File: src/rtl/class_router_fifo.sv
// Per-class FIFO router with a single registered output port.
// Strict-priority or round-robin drain, flow-control flags upstream.
module class_router_fifo #(
  parameter int DATA_SIZE   = 10,
  parameter int CLASS_BITS  = 1,
  parameter int NUM_CLASSES = 2,
  parameter int DEPTH       = 4,
  parameter int AF_THRESH   = 3,
  parameter int AE_THRESH   = 1,
  parameter int ARB_MODE    = 0
) (
  input  logic                   clk,
  input  logic                   reset,
  input  logic                   in_valid,
  input  logic [DATA_SIZE-1:0]   in_data,
  input  logic                   out_ready,
  output logic                   out_valid,
  output logic [DATA_SIZE-1:0]   out_data,
  output logic [CLASS_BITS-1:0]  out_class,
  output logic [NUM_CLASSES-1:0] fifo_empty,
  output logic [NUM_CLASSES-1:0] fifo_full,
  output logic [NUM_CLASSES-1:0] almost_full,
  output logic [NUM_CLASSES-1:0] almost_empty,
  output logic [NUM_CLASSES-1:0] fifo_error,
  output logic                   pause
);

  localparam int CW = $clog2(DEPTH + 1);
  localparam int AW = $clog2(DEPTH);

  logic [DATA_SIZE-1:0]  mem    [NUM_CLASSES][DEPTH];
  logic [AW-1:0]         wr_ptr [NUM_CLASSES];
  logic [AW-1:0]         rd_ptr [NUM_CLASSES];
  logic [CW-1:0]         count  [NUM_CLASSES];
  logic [CLASS_BITS-1:0] in_cls;
  logic [CLASS_BITS-1:0] grant;
  logic [CLASS_BITS-1:0] idx;
  logic [CLASS_BITS-1:0] rr_ptr;
  logic                  any_ne;
  logic                  load;
  logic [NUM_CLASSES-1:0] hit;
  logic [NUM_CLASSES-1:0] push;
  logic [NUM_CLASSES-1:0] pop;

  assign in_cls = in_data[DATA_SIZE-1 -: CLASS_BITS];
  assign load   = out_ready || !out_valid;

  // Status flags decoded from the registered counts
  always_comb begin
    for (int c = 0; c < NUM_CLASSES; c++) begin
      fifo_empty[c]   = (count[c] == '0);
      fifo_full[c]    = (count[c] == CW'(DEPTH));
      almost_full[c]  = (count[c] >= CW'(AF_THRESH));
      almost_empty[c] = (count[c] <= CW'(AE_THRESH));
    end
    pause  = |almost_full;
    any_ne = ~&fifo_empty;
  end

  // Arbiter: highest index, or first non-empty from rr_ptr
  always_comb begin
    grant = '0;
    idx   = '0;
    if (ARB_MODE == 0) begin
      for (int c = 0; c < NUM_CLASSES; c++)
        if (!fifo_empty[c]) grant = CLASS_BITS'(c);
    end else begin
      for (int i = NUM_CLASSES - 1; i >= 0; i--) begin
        idx = rr_ptr + CLASS_BITS'(i);
        if (!fifo_empty[idx]) grant = idx;
      end
    end
  end

  // Push/pop decisions; a full FIFO being popped still takes the push
  always_comb begin
    for (int c = 0; c < NUM_CLASSES; c++) begin
      hit[c]  = in_valid && (in_cls == CLASS_BITS'(c));
      pop[c]  = load && any_ne && (grant == CLASS_BITS'(c));
      push[c] = hit[c] && (!fifo_full[c] || pop[c]);
    end
  end

  // Pointers, occupancy and sticky overflow per class
  always_ff @(posedge clk or negedge reset) begin
    if (!reset) begin
      for (int c = 0; c < NUM_CLASSES; c++) begin
        wr_ptr[c]     <= '0;
        rd_ptr[c]     <= '0;
        count[c]      <= '0;
        fifo_error[c] <= 1'b0;
      end
    end else begin
      for (int c = 0; c < NUM_CLASSES; c++) begin
        if (push[c]) wr_ptr[c] <= wr_ptr[c] + AW'(1);
        if (pop[c])  rd_ptr[c] <= rd_ptr[c] + AW'(1);
        if (push[c] && !pop[c])
          count[c] <= count[c] + CW'(1);
        else if (pop[c] && !push[c])
          count[c] <= count[c] - CW'(1);
        if (hit[c] && fifo_full[c] && !pop[c])
          fifo_error[c] <= 1'b1;
      end
    end
  end

  // Storage array, no reset needed
  always_ff @(posedge clk) begin
    for (int c = 0; c < NUM_CLASSES; c++)
      if (push[c]) mem[c][wr_ptr[c]] <= in_data;
  end

  // Output register and round-robin pointer
  always_ff @(posedge clk or negedge reset) begin
    if (!reset) begin
      out_valid <= 1'b0;
      out_data  <= '0;
      out_class <= '0;
      rr_ptr    <= '0;
    end else if (load) begin
      if (any_ne) begin
        out_valid <= 1'b1;
        out_data  <= mem[grant][rd_ptr[grant]];
        out_class <= grant;
        if (ARB_MODE != 0) rr_ptr <= grant + CLASS_BITS'(1);
      end else begin
        out_valid <= 1'b0;
      end
    end
  end

endmodule

File: config.mk
export PLATFORM = asap7
export DESIGN_NAME = class_router_fifo
export DESIGN_NICKNAME = d
export VERILOG_FILES = /design/src/rtl/class_router_fifo.sv
export SDC_FILE = /design/constraint.sdc
export NUM_CORES = 1
export LEC_CHECK = 0
export ABC_AREA = 1
export ABC_CLOCK_PERIOD_IN_PS = 770
export BUFFER_PORTS_ARGS = -buffer_cell BUFx2_ASAP7_75t_R
export CORE_UTILIZATION = 30
export CORNER = TC
export DETAILED_ROUTE_END_ITERATION = 12
export PLACE_DENSITY_LB_ADDON = 0.25
export SYNTH_ARGS = -nofsm -noshare
export SYNTH_HDL_FRONTEND = slang
export SYNTH_SLANG_ARGS = --single-unit
File: constraint.sdc
# times in ps, capacitances in fF
create_clock -name clk -period 770 [get_ports clk]
set_input_delay 38.5 -clock clk [delete_from_list [all_inputs] [get_ports clk]]
set_output_delay 38.5 -clock clk [all_outputs]
set_load 0.5 [all_outputs]
# After elaboration in Yosys (flattened, before gate mapping)
# Memories as Yosys holds them, arrays and structs flattened.
# Cells that the tools add are included.
[totals] register_bits=28 ram_bits=80 in_bits=14 out_inout_bits=23 wordCells=97 memories=1
[mem_list] name="mem" words=2 width=40 rd=1 rd_clocked_by_memory_dff=0 write_ports=1 line_no="31" rtl="logic [DATA_SIZE-1:0] mem [NUM_CLASSES][DEPTH];"
[op_classes] n_addsub=8 n_lt_le_gt_ge=10 n_eq_ne=2 muxes=23 bitwise_logic=6 reduce_logical=36
[ops] cell="$mux W40" count=4
[ops] cell="$demux W10 S2" count=2
[ops] cell="$mux W10" count=4
[ops] cell="$reduce_or A40 Y1" count=1
[ops] cell="$bmux W10 S2" count=1
[ops] cell="$logic_and A1 B1 Y1" count=17
[ops] cell="$mux W3" count=4
[ops] cell="$ge A3 B3 Y1 const B" count=3
[ops] cell="$not A2 Y3" count=3
[ops] cell="$add A2 B1 Y2 const B" count=4
[ops] cell="$logic_not A1 Y1" count=8
[ops] cell="$add A3 B1 Y3 const B" count=2
[ops] cell="$eq A3 B3 Y1 const B" count=2
[ops] cell="$ge A3 B2 Y1 const B" count=2
[ops] cell="$le A3 B1 Y1 const B" count=2
[ops] cell="$logic_not A3 Y1" count=2
[ops] cell="$lt A3 B1 Y1 const B" count=2
[ops] cell="$mux W2" count=3
[ops] cell="$sub A3 B1 Y3 const B" count=2
[ops] cell="$mux W1" count=5
[ops] cell="$reduce_and A2 Y1" count=2
[ops] cell="$reduce_bool A2 Y1" count=2
[ops] cell="$logic_or A1 B1 Y1" count=3
[ops] cell="$ge A2 B2 Y1 const B" count=1
[ops] cell="other kinds (3)" count=4

# Depth between registers and ports, before layout
# Gate-level depths: netlist (run 1).
[logic_depth] ltp_word=11 ltp_mapped=9 ltp_nobuf=8

# Worst setup path before layout (run 1)
# OpenSTA, ideal clock, no wires.
[synth_path] kind="register -> register" from="register count[0] (netlist name)" to="memory mem[0][4] (netlist name)" setup_time_ps=21.1 t_arrival_ps=280.1 required_ps=748.9 setup_slack_ps=468.8 path_stages_with_launch=9 n_path_buf=2 period_less_slack_ps=301.2 path_cell_list="DFFASRHQNx1 > BUFx6f > NAND2x2 > NOR2x2 > NAND3x2 > AOI21x1 > BUFx3 > AO21x1 > OAI21x1"
[synth_between] elab_chain_cells=11 elab_cells_between_ends=20 cone_classes="eq/ne: 1; mux: 7; reduce/logical: 12"
[synth_rtl] item="start, declared" line_no="34" rtl="logic [CW-1:0] count [NUM_CLASSES];"
[synth_rtl] item="start signal, assigned by index" line_no="98" rtl="count[c] <= count[c] + CW'(1);"
[synth_rtl] item="start signal, assigned by index" line_no="100" rtl="count[c] <= count[c] - CW'(1);"
[synth_rtl] item="$logic_not A3 Y1" line_no="51" rtl="fifo_empty[c] = (count[c] == '0);"
[synth_rtl] item="$reduce_and A2 Y1" line_no="57" rtl="any_ne = ~&fifo_empty;"
[synth_rtl] item="$logic_not A1 Y1" line_no="57"
[synth_rtl] item="$logic_and A1 B1 Y1 (2 in series)" line_no="79" rtl="pop[c] = load && any_ne && (grant == CLASS_BITS'(c));"
[synth_rtl] item="$logic_or A1 B1 Y1" line_no="80" rtl="push[c] = hit[c] && (!fifo_full[c] || pop[c]);"
[synth_rtl] item="$logic_and A1 B1 Y1" line_no="80"
[synth_rtl] item="$mux W1" line_no="110" rtl="if (push[c]) mem[c][wr_ptr[c]] <= in_data;"
[synth_rtl] item="$mux W40 (not written as such)" line_no="110"
[synth_rtl] item="$reduce_or A40 Y1 (no source line)"
[synth_rtl] item="$mux W1 (no source line) / $mux W40 (equally long branches)"
[synth_rtl] item="end, declared" line_no="31"
# Several ways; a longest one is shown, not always the timed one.

# Worst setup path after layout (run 1)
[layout_path] from="register count[0] (netlist name)" to="register out_data[2]"
[layout_between] elab_chain_cells=10 elab_cells_between_ends=14 cone_classes="mux: 7; bitwise: 3; reduce/logical: 3; memory: 1"
[layout_rtl] item="$logic_not A3 Y1 (*)" line_no="51"
[layout_rtl] item="$mux W1" line_no="66" rtl="if (!fifo_empty[c]) grant = CLASS_BITS'(c);"
[layout_rtl] item="$not A1 Y2 (not written as such)" line_no="123" rtl="out_data <= mem[grant][rd_ptr[grant]];"
[layout_rtl] item="$mux W2 (not written as such) (3 in series)" line_no="123"
[layout_rtl] item="$not A2 Y3 (not written as such)" line_no="123"
[layout_rtl] item="$bmux W10 S2" line_no="123"
[layout_rtl] item="$mux W10 (not written as such) (2 in series)" line_no="123"
[layout_rtl] item="end signal, assigned" line_no="123"
[layout_rtl] item="end, declared" line_no="18" rtl="output logic [DATA_SIZE-1:0] out_data,"
# Mark *: on every way between the ends. The rest lies on a longest branch, timed or not. The select of a mux whose other input is x is not followed.
# A chain may end at the register's enable or synchronous reset.

==> results.yml, run 1 <==
outcome:
  status: "finished clean"
detailed_routing:
  drtIter0Drc: 60
  route.detailed.drc: 0
  vias_per_cell: 6.35
  vias: 5165
  wl_per_cell_um: 2.05
  dr.pass1.iters: 2
  wl_um: 1670
  ant_nets: 0
cts:
  clk_pin_slew_ps: 33
  root_buffer: "BUFx4"
  cts_tree: "done"
  clk_latency_ps: 69
  cts_buffers: 9
  clk_path_buf_depth: 2
  cts_sinks: 108
  htree_levels: 3
pwr:
  irDropWorstVdd_v: 0.00429
  comb_power_share: 0.524
  internal_power_mw: 0.545
  netSwitchingFraction: 0.437
  power_per_cell_area_nw_per_um2: 10700
  p_clk_frac: 0.102
  switchingPower_mw: 0.422
  power_leakage_nw: 61.9
  p_seq_frac: 0.375
  finalPower_mw: 0.967
global_route:
  grt_max_degree: 55
  track_usage: 0.0600
  grt_pass1_wl_um: 2600
  overflow: 0
  first_global_vias: 4834
layout:
  fin_nets: 700
  layout_commonest_cell: "NAND2x1"
  n_antenna_cell: 0
  area_growth_pct: 8.73
  final_cell_mix: "97 x NAND2x1, 80 x DFFHQNx1, 76 x AOI21x1, 75 x NOR2x1, 72 x INVx1"
  final_area_um2: 90.3
  fin_cells: 813
  drive_above_1_share: 0.162
  post-route-util: 0.331
floorplan:
  die_area_um2: 347
  die_h_um: 18.6
  die_w_um: 18.6
  start_util: 0.304
  ioPinCount: 37
  rows: 61
  core_area_um2: 273
yosys:
  ys.flop_type: "DFFHQNx1"
  syn_inst: 635
  synthAdderAreaFrac: 0
  synth_top_area_share: 0.281
  synth-seq-area-share: 0.409
  yosys_warnings: 1
  ys_seq_elements: 108
  ys_top_cells_by_area: "DFFHQNx1 28%, DFFASRHQNx1 13%, AOI21x1 11%"
  synth_top_area_cell: "DFFHQNx1"
  synth_comb_area_leader: "compound AO/OA/AOI/OAI gates"
  synth_compound_area_frac: 0.259
  synth-simple-area-share: 0.235
  synthArstFlopShare: 0.259
  synth_cell_type_count: 25
  avgSynthCellArea_um2: 0.131
  syn_area_um2: 83.0
  yosys.area_share.xor_xnor: 0.0232
place:
  dp_hpwl_um: 1230
  dpl-instance-area_um2: 87.6
  dp_cells: 787
  io_buffers: 36
  place_worst_setup_slack_ps: 281
  finalWeightedCongestion: 0.546
sta:
  worst_slack_ps: 262
  fmax_ghz: 1.97
  worst_pin_slew_ps: 242
  drv_slew: 0
  whs_ps: 3.96
  finalHoldViolCount: 0
  finalCriticalPeriod_ps: 508
  fin_crit_sh: 0.660
  finalSetupTns_ps: 0
  slew_headroom: 0.245
  setup_viol: 0
  rsz0062_at_grt: "false"
  finClkSkew_ps: 5.72
worst_setup_path:
  cp_data_required_time_ps: 833
  path_cells: "NAND3x1 -> BUFx3 -> NOR2x1 -> AOI21x1 -> AOI21x1 -> NAND2x1 -> AOI21x1"
  path_class: "register to register"
  crit_slowest_cell: "NAND3x1"
  slowest_delay_ps: 129
  cpLargestDelayFamily: "simple AND/OR/NAND/NOR gates"
  critPathCaptureType: "register"
  path_max_fanout: 54
  startpoint_type: "register"
  path_buf_inv: 1
  critPathArrivalTime_ps: 571
  path_common_cell: "AOI21x1"
run:
  max_cap_violations: 0
worst_hold_path:
  hold_class: "input pin to asynchronous set/reset pin"
## cell type report
class                           instances  area (um^2)
Clock buffer                           12         1.55
Timing Repair Buffer                   48         3.53
Clock inverter                          4        0.365
Multi-Input combinational cell        418         42.9
Tie cell                               28         1.22
Fill cell                            1288          183
Tap cell                              122         3.56
Inverter                               73         3.22
Sequential cell                       108         33.9
## worst paths after layout
kind / slack (ps) / start / cells past startpoint / end
min reg2reg: 51 / mem[1][39]$_DFFE_PP_ / 1 / mem[1][39]$_DFFE_PP_
max: 262 / count[0]$_DFFE_PN0P_ / 7 / out_data[2]$_DFFE_PN0P_
min: 4 / reset / 2 / count[2]$_DFFE_PN0P_
min in group clk: 7 / in_data[9] / 3 / fifo_error[0]$_DFFE_PN0P_
max in group asynchronous: 733 / reset / 2 / out_data[6]$_DFFE_PN0P_
max reg2reg: 262 / count[0]$_DFFE_PN0P_ / 7 / out_data[2]$_DFFE_PN0P_
## cells in the mapped netlist (12+ instances only)
master / n
OAI21x1: 67
AOI21x1: 76
BUFx3: 13
INVx1: 72
DFFASRHQNx1: 28
OA21x2: 12
NAND2x1: 97
NOR2x1: 75
DFFHQNx1: 80
AO21x1: 41
AND2x2: 17
BUFx2: 19
## kinds of logic (layout without fill, tap and decap cells)
| logic type | after synthesis | count (layout) |
|---|---|---|
| other | 1 | 28 |
| AOI/OAI and AO/OA | 196 | 196 |
| xor gates and xnor gates | 12 | 12 |
| buffers and inverters | 108 | 137 |
| and+or+nand+nor | 210 | 210 |
| DFF | 108 | 108 |
## what timing repair did
item / CTS / global route
endpoints found under the hold margin: 46 / 0
hold buffers: 10 / 0
setup buffers: 0 / 0
gates resized for setup: 0 / 0
## power by group through the flow
stage,Combinational (mW),Sequential (mW),Clock (mW)
finish,0.507,0.362,0.0983
global route,0.538,0.368,0.104
CTS,0.511,0.363,0.100
detailed placement,0.508,0.372,0
global placement,0.506,0.370,0
floorplan,0.459,0.356,0
## sequential cells by signal, indices dropped and copies added, names as in the netlist
register,count
out_data,10
out_valid,1
fifo_error,2
out_class,1
wr_ptr,4
mem,80
rd_ptr,4
count,6
## metal layers
metal	vias up	track usage	wire, um
M7	-	0	0
M6	0	0	0
M5	0	0.0120	22
M4	17	0.0148	103
M3	183	0.113	769
M2	2879	0.154	770
M1	2086	-	-
No activity file was read; power rests on OpenSTA's default activity.
==> run 2: changes to the inputs <==
--- a/config.mk
+++ b/config.mk
@@ -5,8 +5,8 @@
 export SDC_FILE = /design/constraint.sdc
 export NUM_CORES = 1
 export LEC_CHECK = 0
-export ABC_AREA = 1
-export ABC_CLOCK_PERIOD_IN_PS = 770
+export ABC_AREA = 0
+export ABC_CLOCK_PERIOD_IN_PS = 410
 export BUFFER_PORTS_ARGS = -buffer_cell BUFx2_ASAP7_75t_R
 export CORE_UTILIZATION = 30
 export CORNER = TC
==> constraint.sdc (replaced) <==
# times in ps, capacitances in fF
create_clock -name clk -period 410 [get_ports clk]
set_input_delay 20.5 -clock clk [delete_from_list [all_inputs] [get_ports clk]]
set_output_delay 20.5 -clock clk [all_outputs]
set_load 0.5 [all_outputs]
==> run 2 against run 1 <==
Against the previous run:
- area after synthesis down 9.9%
- combinational power is 41% higher
- critical path type unchanged
- flip-flop and latch count is the same
- clock power rose by 95%
- final cell count shrank 9.6%
- critical path depth decreased by 2
- the run now ends with negative hold slack unresolved
- fmax increased by 48%
==> results.yml, run 2 <==
detailed_routing:
  wl_m3_um: 794
  wl_per_cell_um: 2.22
  route.detailed.drc: 0
  wl_m2_um: 689
  vias_per_cell: 6.98
  dr.pass1.iters: 4
  drtIter0Drc: 115
  vias: 5131
  ant_nets: 0
  wl_m4_um: 116
  wl_um: 1630
yosys:
  synth_cell_type_count: 29
  synth-simple-area-share: 0.275
  yosysMostFrequentCell: "DFFHQNx1"
  synth_comb_area_leader: "simple AND/OR/NAND/NOR gates"
  ys_seq_elements: 108
  synth-seq-area-share: 0.453
  yosys.area_share.xor_xnor: 0.0214
  synthArstFlopShare: 0.259
  ys.flop_type: "DFFHQNx1"
  synthTopCellsByCount: "80 x DFFHQNx1, 72 x AND3x1, 52 x NAND2x1"
  synthAdderAreaFrac: 0
  avgSynthCellArea_um2: 0.140
  syn_area_um2: 74.9
  syn_inst: 536
  yosys_warnings: 1
  synth_compound_area_frac: 0.177
  synth_top_area_cell: "DFFHQNx1"
  synth_top_area_share: 0.312
  ys_top_cells_by_area: "DFFHQNx1 31%, DFFASRHQNx1 14%, AND3x1 8.4%"
global_route:
  overflow: 0
  grt_pass1_wl_um: 2510
  use_m4: 0.0148
  grtUsagem2: 0.151
  track_usage: 0.0630
  use_m3: 0.126
  grt_max_degree: 47
  first_global_vias: 4685
  grt-busiest-layer: "M2"
sta:
  finalCriticalPeriod_ps: 344
  finalSetupTns_ps: 0
  rsz0062_at_grt: "false"
  setup_viol: 0
  whs_ps: -0.0967
  finalHoldViolCount: 1
  worst_pin_slew_ps: 194
  finClkSkew_ps: 5.56
  slew_headroom: 0.393
  fmax_ghz: 2.91
  drv_slew: 0
  fin_crit_sh: 0.839
cts:
  cts_sinks: 108
  clk_latency_ps: 69
  cts.repair.resized: 0
  cts_buffers: 9
  root_buffer: "BUFx4"
  htree_levels: 3
  cts_tree: "done"
  clk_path_buf_depth: 2
  clk_pin_slew_ps: 30
layout:
  final_cell_mix: "80 x DFFHQNx1, 72 x AND3x1, 64 x BUFx2, 52 x NAND2x1, 45 x OA21x2"
  largest_reg_flops: 80
  area_growth_pct: 11.9
  final.fill_count: 1152
  layout_commonest_cell: "DFFHQNx1"
  fin_nets: 628
  seq_area_um2: 33.9
  multiInputGateArea_um2: 35.4
  n_antenna_cell: 0
  drive_above_1_share: 0.299
floorplan:
  die_h_um: 17.8
  start_util: 0.303
  core_area_um2: 247
  die_w_um: 17.8
  rows: 58
  die_area_um2: 317
  ioPinCount: 37
worst_setup_path:
  critPathArrivalTime_ps: 410
  path_class: "register to register"
  path_max_fanout: 17
  critPathCaptureType: "register"
  cp_data_required_time_ps: 476
  startpoint_type: "register"
pwr:
  netSwitchingFraction: 0.353
  power_per_cell_area_nw_per_um2: 19000
  power_leakage_nw: 62.3
  comb_power_share: 0.449
  irDropWorstVdd_v: 0.00519
  p_seq_frac: 0.431
  switchingPower_mw: 0.562
  internal_power_mw: 1.03
  p_clk_frac: 0.120
outcome:
  violations: "negative hold slack"
  status: "finished with violations"
run:
  max_cap_violations: 0
place:
  io_buffers: 36
  dp_hpwl_um: 1040
  finalWeightedCongestion: 0.529
worst_hold_path:
  hold_class: "input pin to asynchronous set/reset pin"
==> run 2: through the flow <==
stage | worst slack [ps] | utilization | total power, mW | area, um^2 | std cells
floorplan | 119 | - | 1.30 | 76.0 | 563
global placement | 72.3 | 0.323 | 1.41 | 79.7 | 691
detailed placement | 69.1 | 0.323 | 1.41 | 79.7 | 691
CTS | 66.0 | 0.339 | 1.60 | 83.6 | 733
global route | 50.0 | 0.339 | 1.65 | 83.8 | 735
finish | 66.0 | 0.339 | 1.59 | 83.8 | 735
==> run 2: critical path: stages (launching register included) <==
cell and delay, ps:
DFFASRHQNx1 69, OR2x2 38, AOI211x1 58, OR4x1 104
BUFx3 44, OA21x2 24
==> run 2: power by group through the flow <==
| stage | clock, mW | sequential, mW | combinational [mW] |
|---|---|---|---|
| after floorplan | 0 | 0.686 | 0.616 |
| after global placement | 0 | 0.700 | 0.709 |
| after detailed placement | 0 | 0.700 | 0.712 |
| after CTS | 0.195 | 0.686 | 0.719 |
| after global routing | 0.204 | 0.696 | 0.752 |
| final | 0.192 | 0.686 | 0.714 |
==> run 2: path summary, 6_finish.rpt <==
path	start	to	slack (ps)	depth (start not counted)
max	out_valid$_DFFE_PN0P_	mem[0][20]$_DFFE_PP_	66	5
min	reset	count[3]$_DFFE_PN0P_	-0.1	3
max reg2reg	out_valid$_DFFE_PN0P_	mem[0][20]$_DFFE_PP_	66	5
min reg2reg	mem[1][29]$_DFFE_PP_	mem[1][29]$_DFFE_PP_	51	1
max in group asynchronous	reset	rd_ptr[1]$_DFFE_PN0P_	379	3
min in group clk	in_valid	wr_ptr[0]$_DFFE_PN0P_	10	4
==> run 2: layout make-up <==
type	count	area share
multi-input cells	351	0.422
clock buffers	13	0.0207
flip-flops and latches	108	0.405
well taps	116	0.0404
inverters	34	0.0181
repair buffers	82	0.0752
clock inverters	3	0.00348
tie cells	28	0.0146
==> run 2: cell families (layout without fill, tap and decap cells) <==
kind of cell / count (synthesis) / after routing
AOI/OAI and AO/OA: 119 / 119
DFF: 108 / 108
buffers and inverters: 76 / 132
other: 1 / 28
and+or+nand+nor: 222 / 222
xor gates and xnor gates: 10 / 10
==> run 2: timing repair <==
item	4_1_cts	5_1_grt
hold endpoints to repair	101	14
hold buffers	26	2
setup buffers	0	0
==> run 2: layer usage <==
metal  part of all wire  vias to the layer above
M7                    0                        -
M6                    0                        0
M5                0.020                        0
M4                0.071                       28
M3                 0.49                      254
M2                 0.42                     2879
M1                    -                     1970
==> run 3: changes to the inputs <==
--- a/config.mk
+++ b/config.mk
@@ -5,8 +5,8 @@
 export SDC_FILE = /design/constraint.sdc
 export NUM_CORES = 1
 export LEC_CHECK = 0
-export ABC_AREA = 0
-export ABC_CLOCK_PERIOD_IN_PS = 410
+export ABC_AREA = 1
+export ABC_CLOCK_PERIOD_IN_PS = 329
 export BUFFER_PORTS_ARGS = -buffer_cell BUFx2_ASAP7_75t_R
 export CORE_UTILIZATION = 30
 export CORNER = TC
==> constraint.sdc (replaced) <==
# times in ps, capacitances in fF
create_clock -name clk -period 329 [get_ports clk]
set_input_delay 16.45 -clock clk [delete_from_list [all_inputs] [get_ports clk]]
set_output_delay 16.45 -clock clk [all_outputs]
set_load 0.5 [all_outputs]
==> run 3 against run 2 <==
Against the previous run:
- the flow still finishes with violations (negative hold slack)
- core utilization up 0.55 points
- power grew 45%
- flip-flop and latch count unchanged
- final cell count up 16%
- worst setup slack got worse by 56 ps
- worst hold slack got worse by 0.62 ps
- clock power is 15% higher
- highest routed layer unchanged
==> results.yml, run 3 (same netlist as run 1, synthesis figures left out) <==
outcome:
  status: "finished with violations"
  violations: "negative hold slack"
global_route:
  track_usage: 0.0626
  overflow: 0
  grt_max_degree: 38
  grt_pass1_wl_um: 2710
  first_global_vias: 5028
sta:
  finalCriticalPeriod_ps: 319
  drv_slew: 0
  finClkSkew_ps: 6.00
  fin_crit_sh: 0.970
  setup_viol: 0
  slew_headroom: 0.546
  fmax_ghz: 3.13
  finalSetupTns_ps: 0
  rsz0062_at_grt: "false"
  worst_pin_slew_ps: 145
  worst_slack_ps: 9.93
  finalHoldViolCount: 4
  whs_ps: -0.721
layout:
  drive_above_1_share: 0.212
  largest_reg_flops: 80
  n_antenna_cell: 0
  layout_commonest_cell: "NAND2x1"
  fin_nets: 741
  final_area_um2: 94.1
  final.fill_count: 1316
  final_cell_mix: "97 x NAND2x1, 80 x DFFHQNx1, 76 x AOI21x1, 75 x NOR2x1, 71 x INVx1"
  post-route-util: 0.345
  area_growth_pct: 13.4
worst_setup_path:
  path_max_fanout: 5
  crit_slowest_cell: "DFFASRHQNx1"
  slowest_delay_ps: 93
  critPathCaptureType: "register"
  critPathArrivalTime_ps: 373
  cpLargestDelayFamily: "simple AND/OR/NAND/NOR gates"
  startpoint_type: "register"
  path_buf_inv: 2
  worstRegToRegCells: 8
  cp.depth: 8
  path_cells: "NAND2x2 -> NOR2x2 -> NAND3x2 -> BUFx3 -> NOR2x1 -> INVx1 -> NAND2x1 -> XOR2x2"
  cp_data_required_time_ps: 383
  path_class: "register to register"
  r2r_setup_slack_ps: 10
place:
  dp_hpwl_um: 1240
  finalWeightedCongestion: 0.536
  io_buffers: 36
  place_worst_setup_slack_ps: 4.68
  dpl-instance-area_um2: 89.5
pwr:
  power_leakage_nw: 67.7
  irDropWorstVdd_v: 0.00893
  power_per_cell_area_nw_per_um2: 24500
cts:
  root_buffer: "BUFx4"
  cts_sinks: 108
  clk_pin_slew_ps: 32
  cts_tree: "done"
  cts_buffers: 9
  clk_latency_ps: 69
  clk_path_buf_depth: 2
  htree_levels: 3
detailed_routing:
  dr.pass1.iters: 2
  drtIter0Drc: 87
  wl_um: 1720
  ant_nets: 0
  vias: 5311
  wl_per_cell_um: 2.01
  route.detailed.drc: 0
  vias_per_cell: 6.22
floorplan:
  rows: 61
  die_w_um: 18.6
  die_h_um: 18.6
  die_area_um2: 347
  core_area_um2: 273
  start_util: 0.304
  ioPinCount: 37
run:
  max_cap_violations: 0
worst_hold_path:
  hold_class: "input pin to asynchronous set/reset pin"
-- run 3: power by group --
part           internal (mW)  switching [mW]  total, mW
Sequential             0.712           0.128      0.840
Combinational          0.499           0.742       1.24
Clock                 0.0852           0.136      0.221
-- run 3: metal layers --
layer / GRT usage / routed length (um) / share of wire
M5: 0.00978 / 18 / 0.010
M2: 0.161 / 790 / 0.46
M7: 0 / 0 / 0
M4: 0.0162 / 90 / 0.052
M6: 0 / 0 / 0
M3: 0.119 / 820 / 0.48
-- run 3: per-stage QoR --
step	total power, mW	instances
6_report	2.30	854
2_1_floorplan	1.91	662
3_3_place_gp	2.08	803
4_1_cts	2.31	848
5_1_grt	2.41	854
3_5_place_dp	2.09	803
-- run 3: layout make-up --
type / instances / area, um^2 / share of cell area
clock buffers: 12 / 1.40 / 0.0149
inverters: 73 / 3.24 / 0.0344
well taps: 122 / 3.56 / 0.0378
multi-input cells: 418 / 43.0 / 0.457
tie cells: 28 / 1.22 / 0.0130
repair buffers: 89 / 7.35 / 0.0781
flip-flops and latches: 108 / 33.9 / 0.361
clock inverters: 4 / 0.394 / 0.00418
-- run 3: worst paths after layout --
check | startpoint | end
worst max-delay path | count[0]$_DFFE_PN0P_ | count[3]$_DFFE_PN0P_
worst min-delay path | reset | out_data[2]$_DFFE_PN0P_
worst max register to register | count[0]$_DFFE_PN0P_ | count[3]$_DFFE_PN0P_
worst min register to register | mem[0][39]$_DFFE_PP_ | mem[0][39]$_DFFE_PP_
max in group asynchronous | reset | wr_ptr[1]$_DFFE_PN0P_
min in group clk | in_data[8] | mem[1][18]$_DFFE_PP_
-- run 3: worst register-to-register path, delay by kind of cell (launching register included) --
family                    cells  stage delay [ps]
DFF                           1               93
and+or+nand+nor               5              120
xor gates and xnor gates      1               36
buffers and inverters         2               57
-- run 3: repair_timing --
item	in CTS	in global routing
hold buffers	29	1
setup buffers	0	5
hold endpoints to repair	71	1
setup endpoints to repair	1	12
gates resized for setup	1	1
pin swaps	0	1
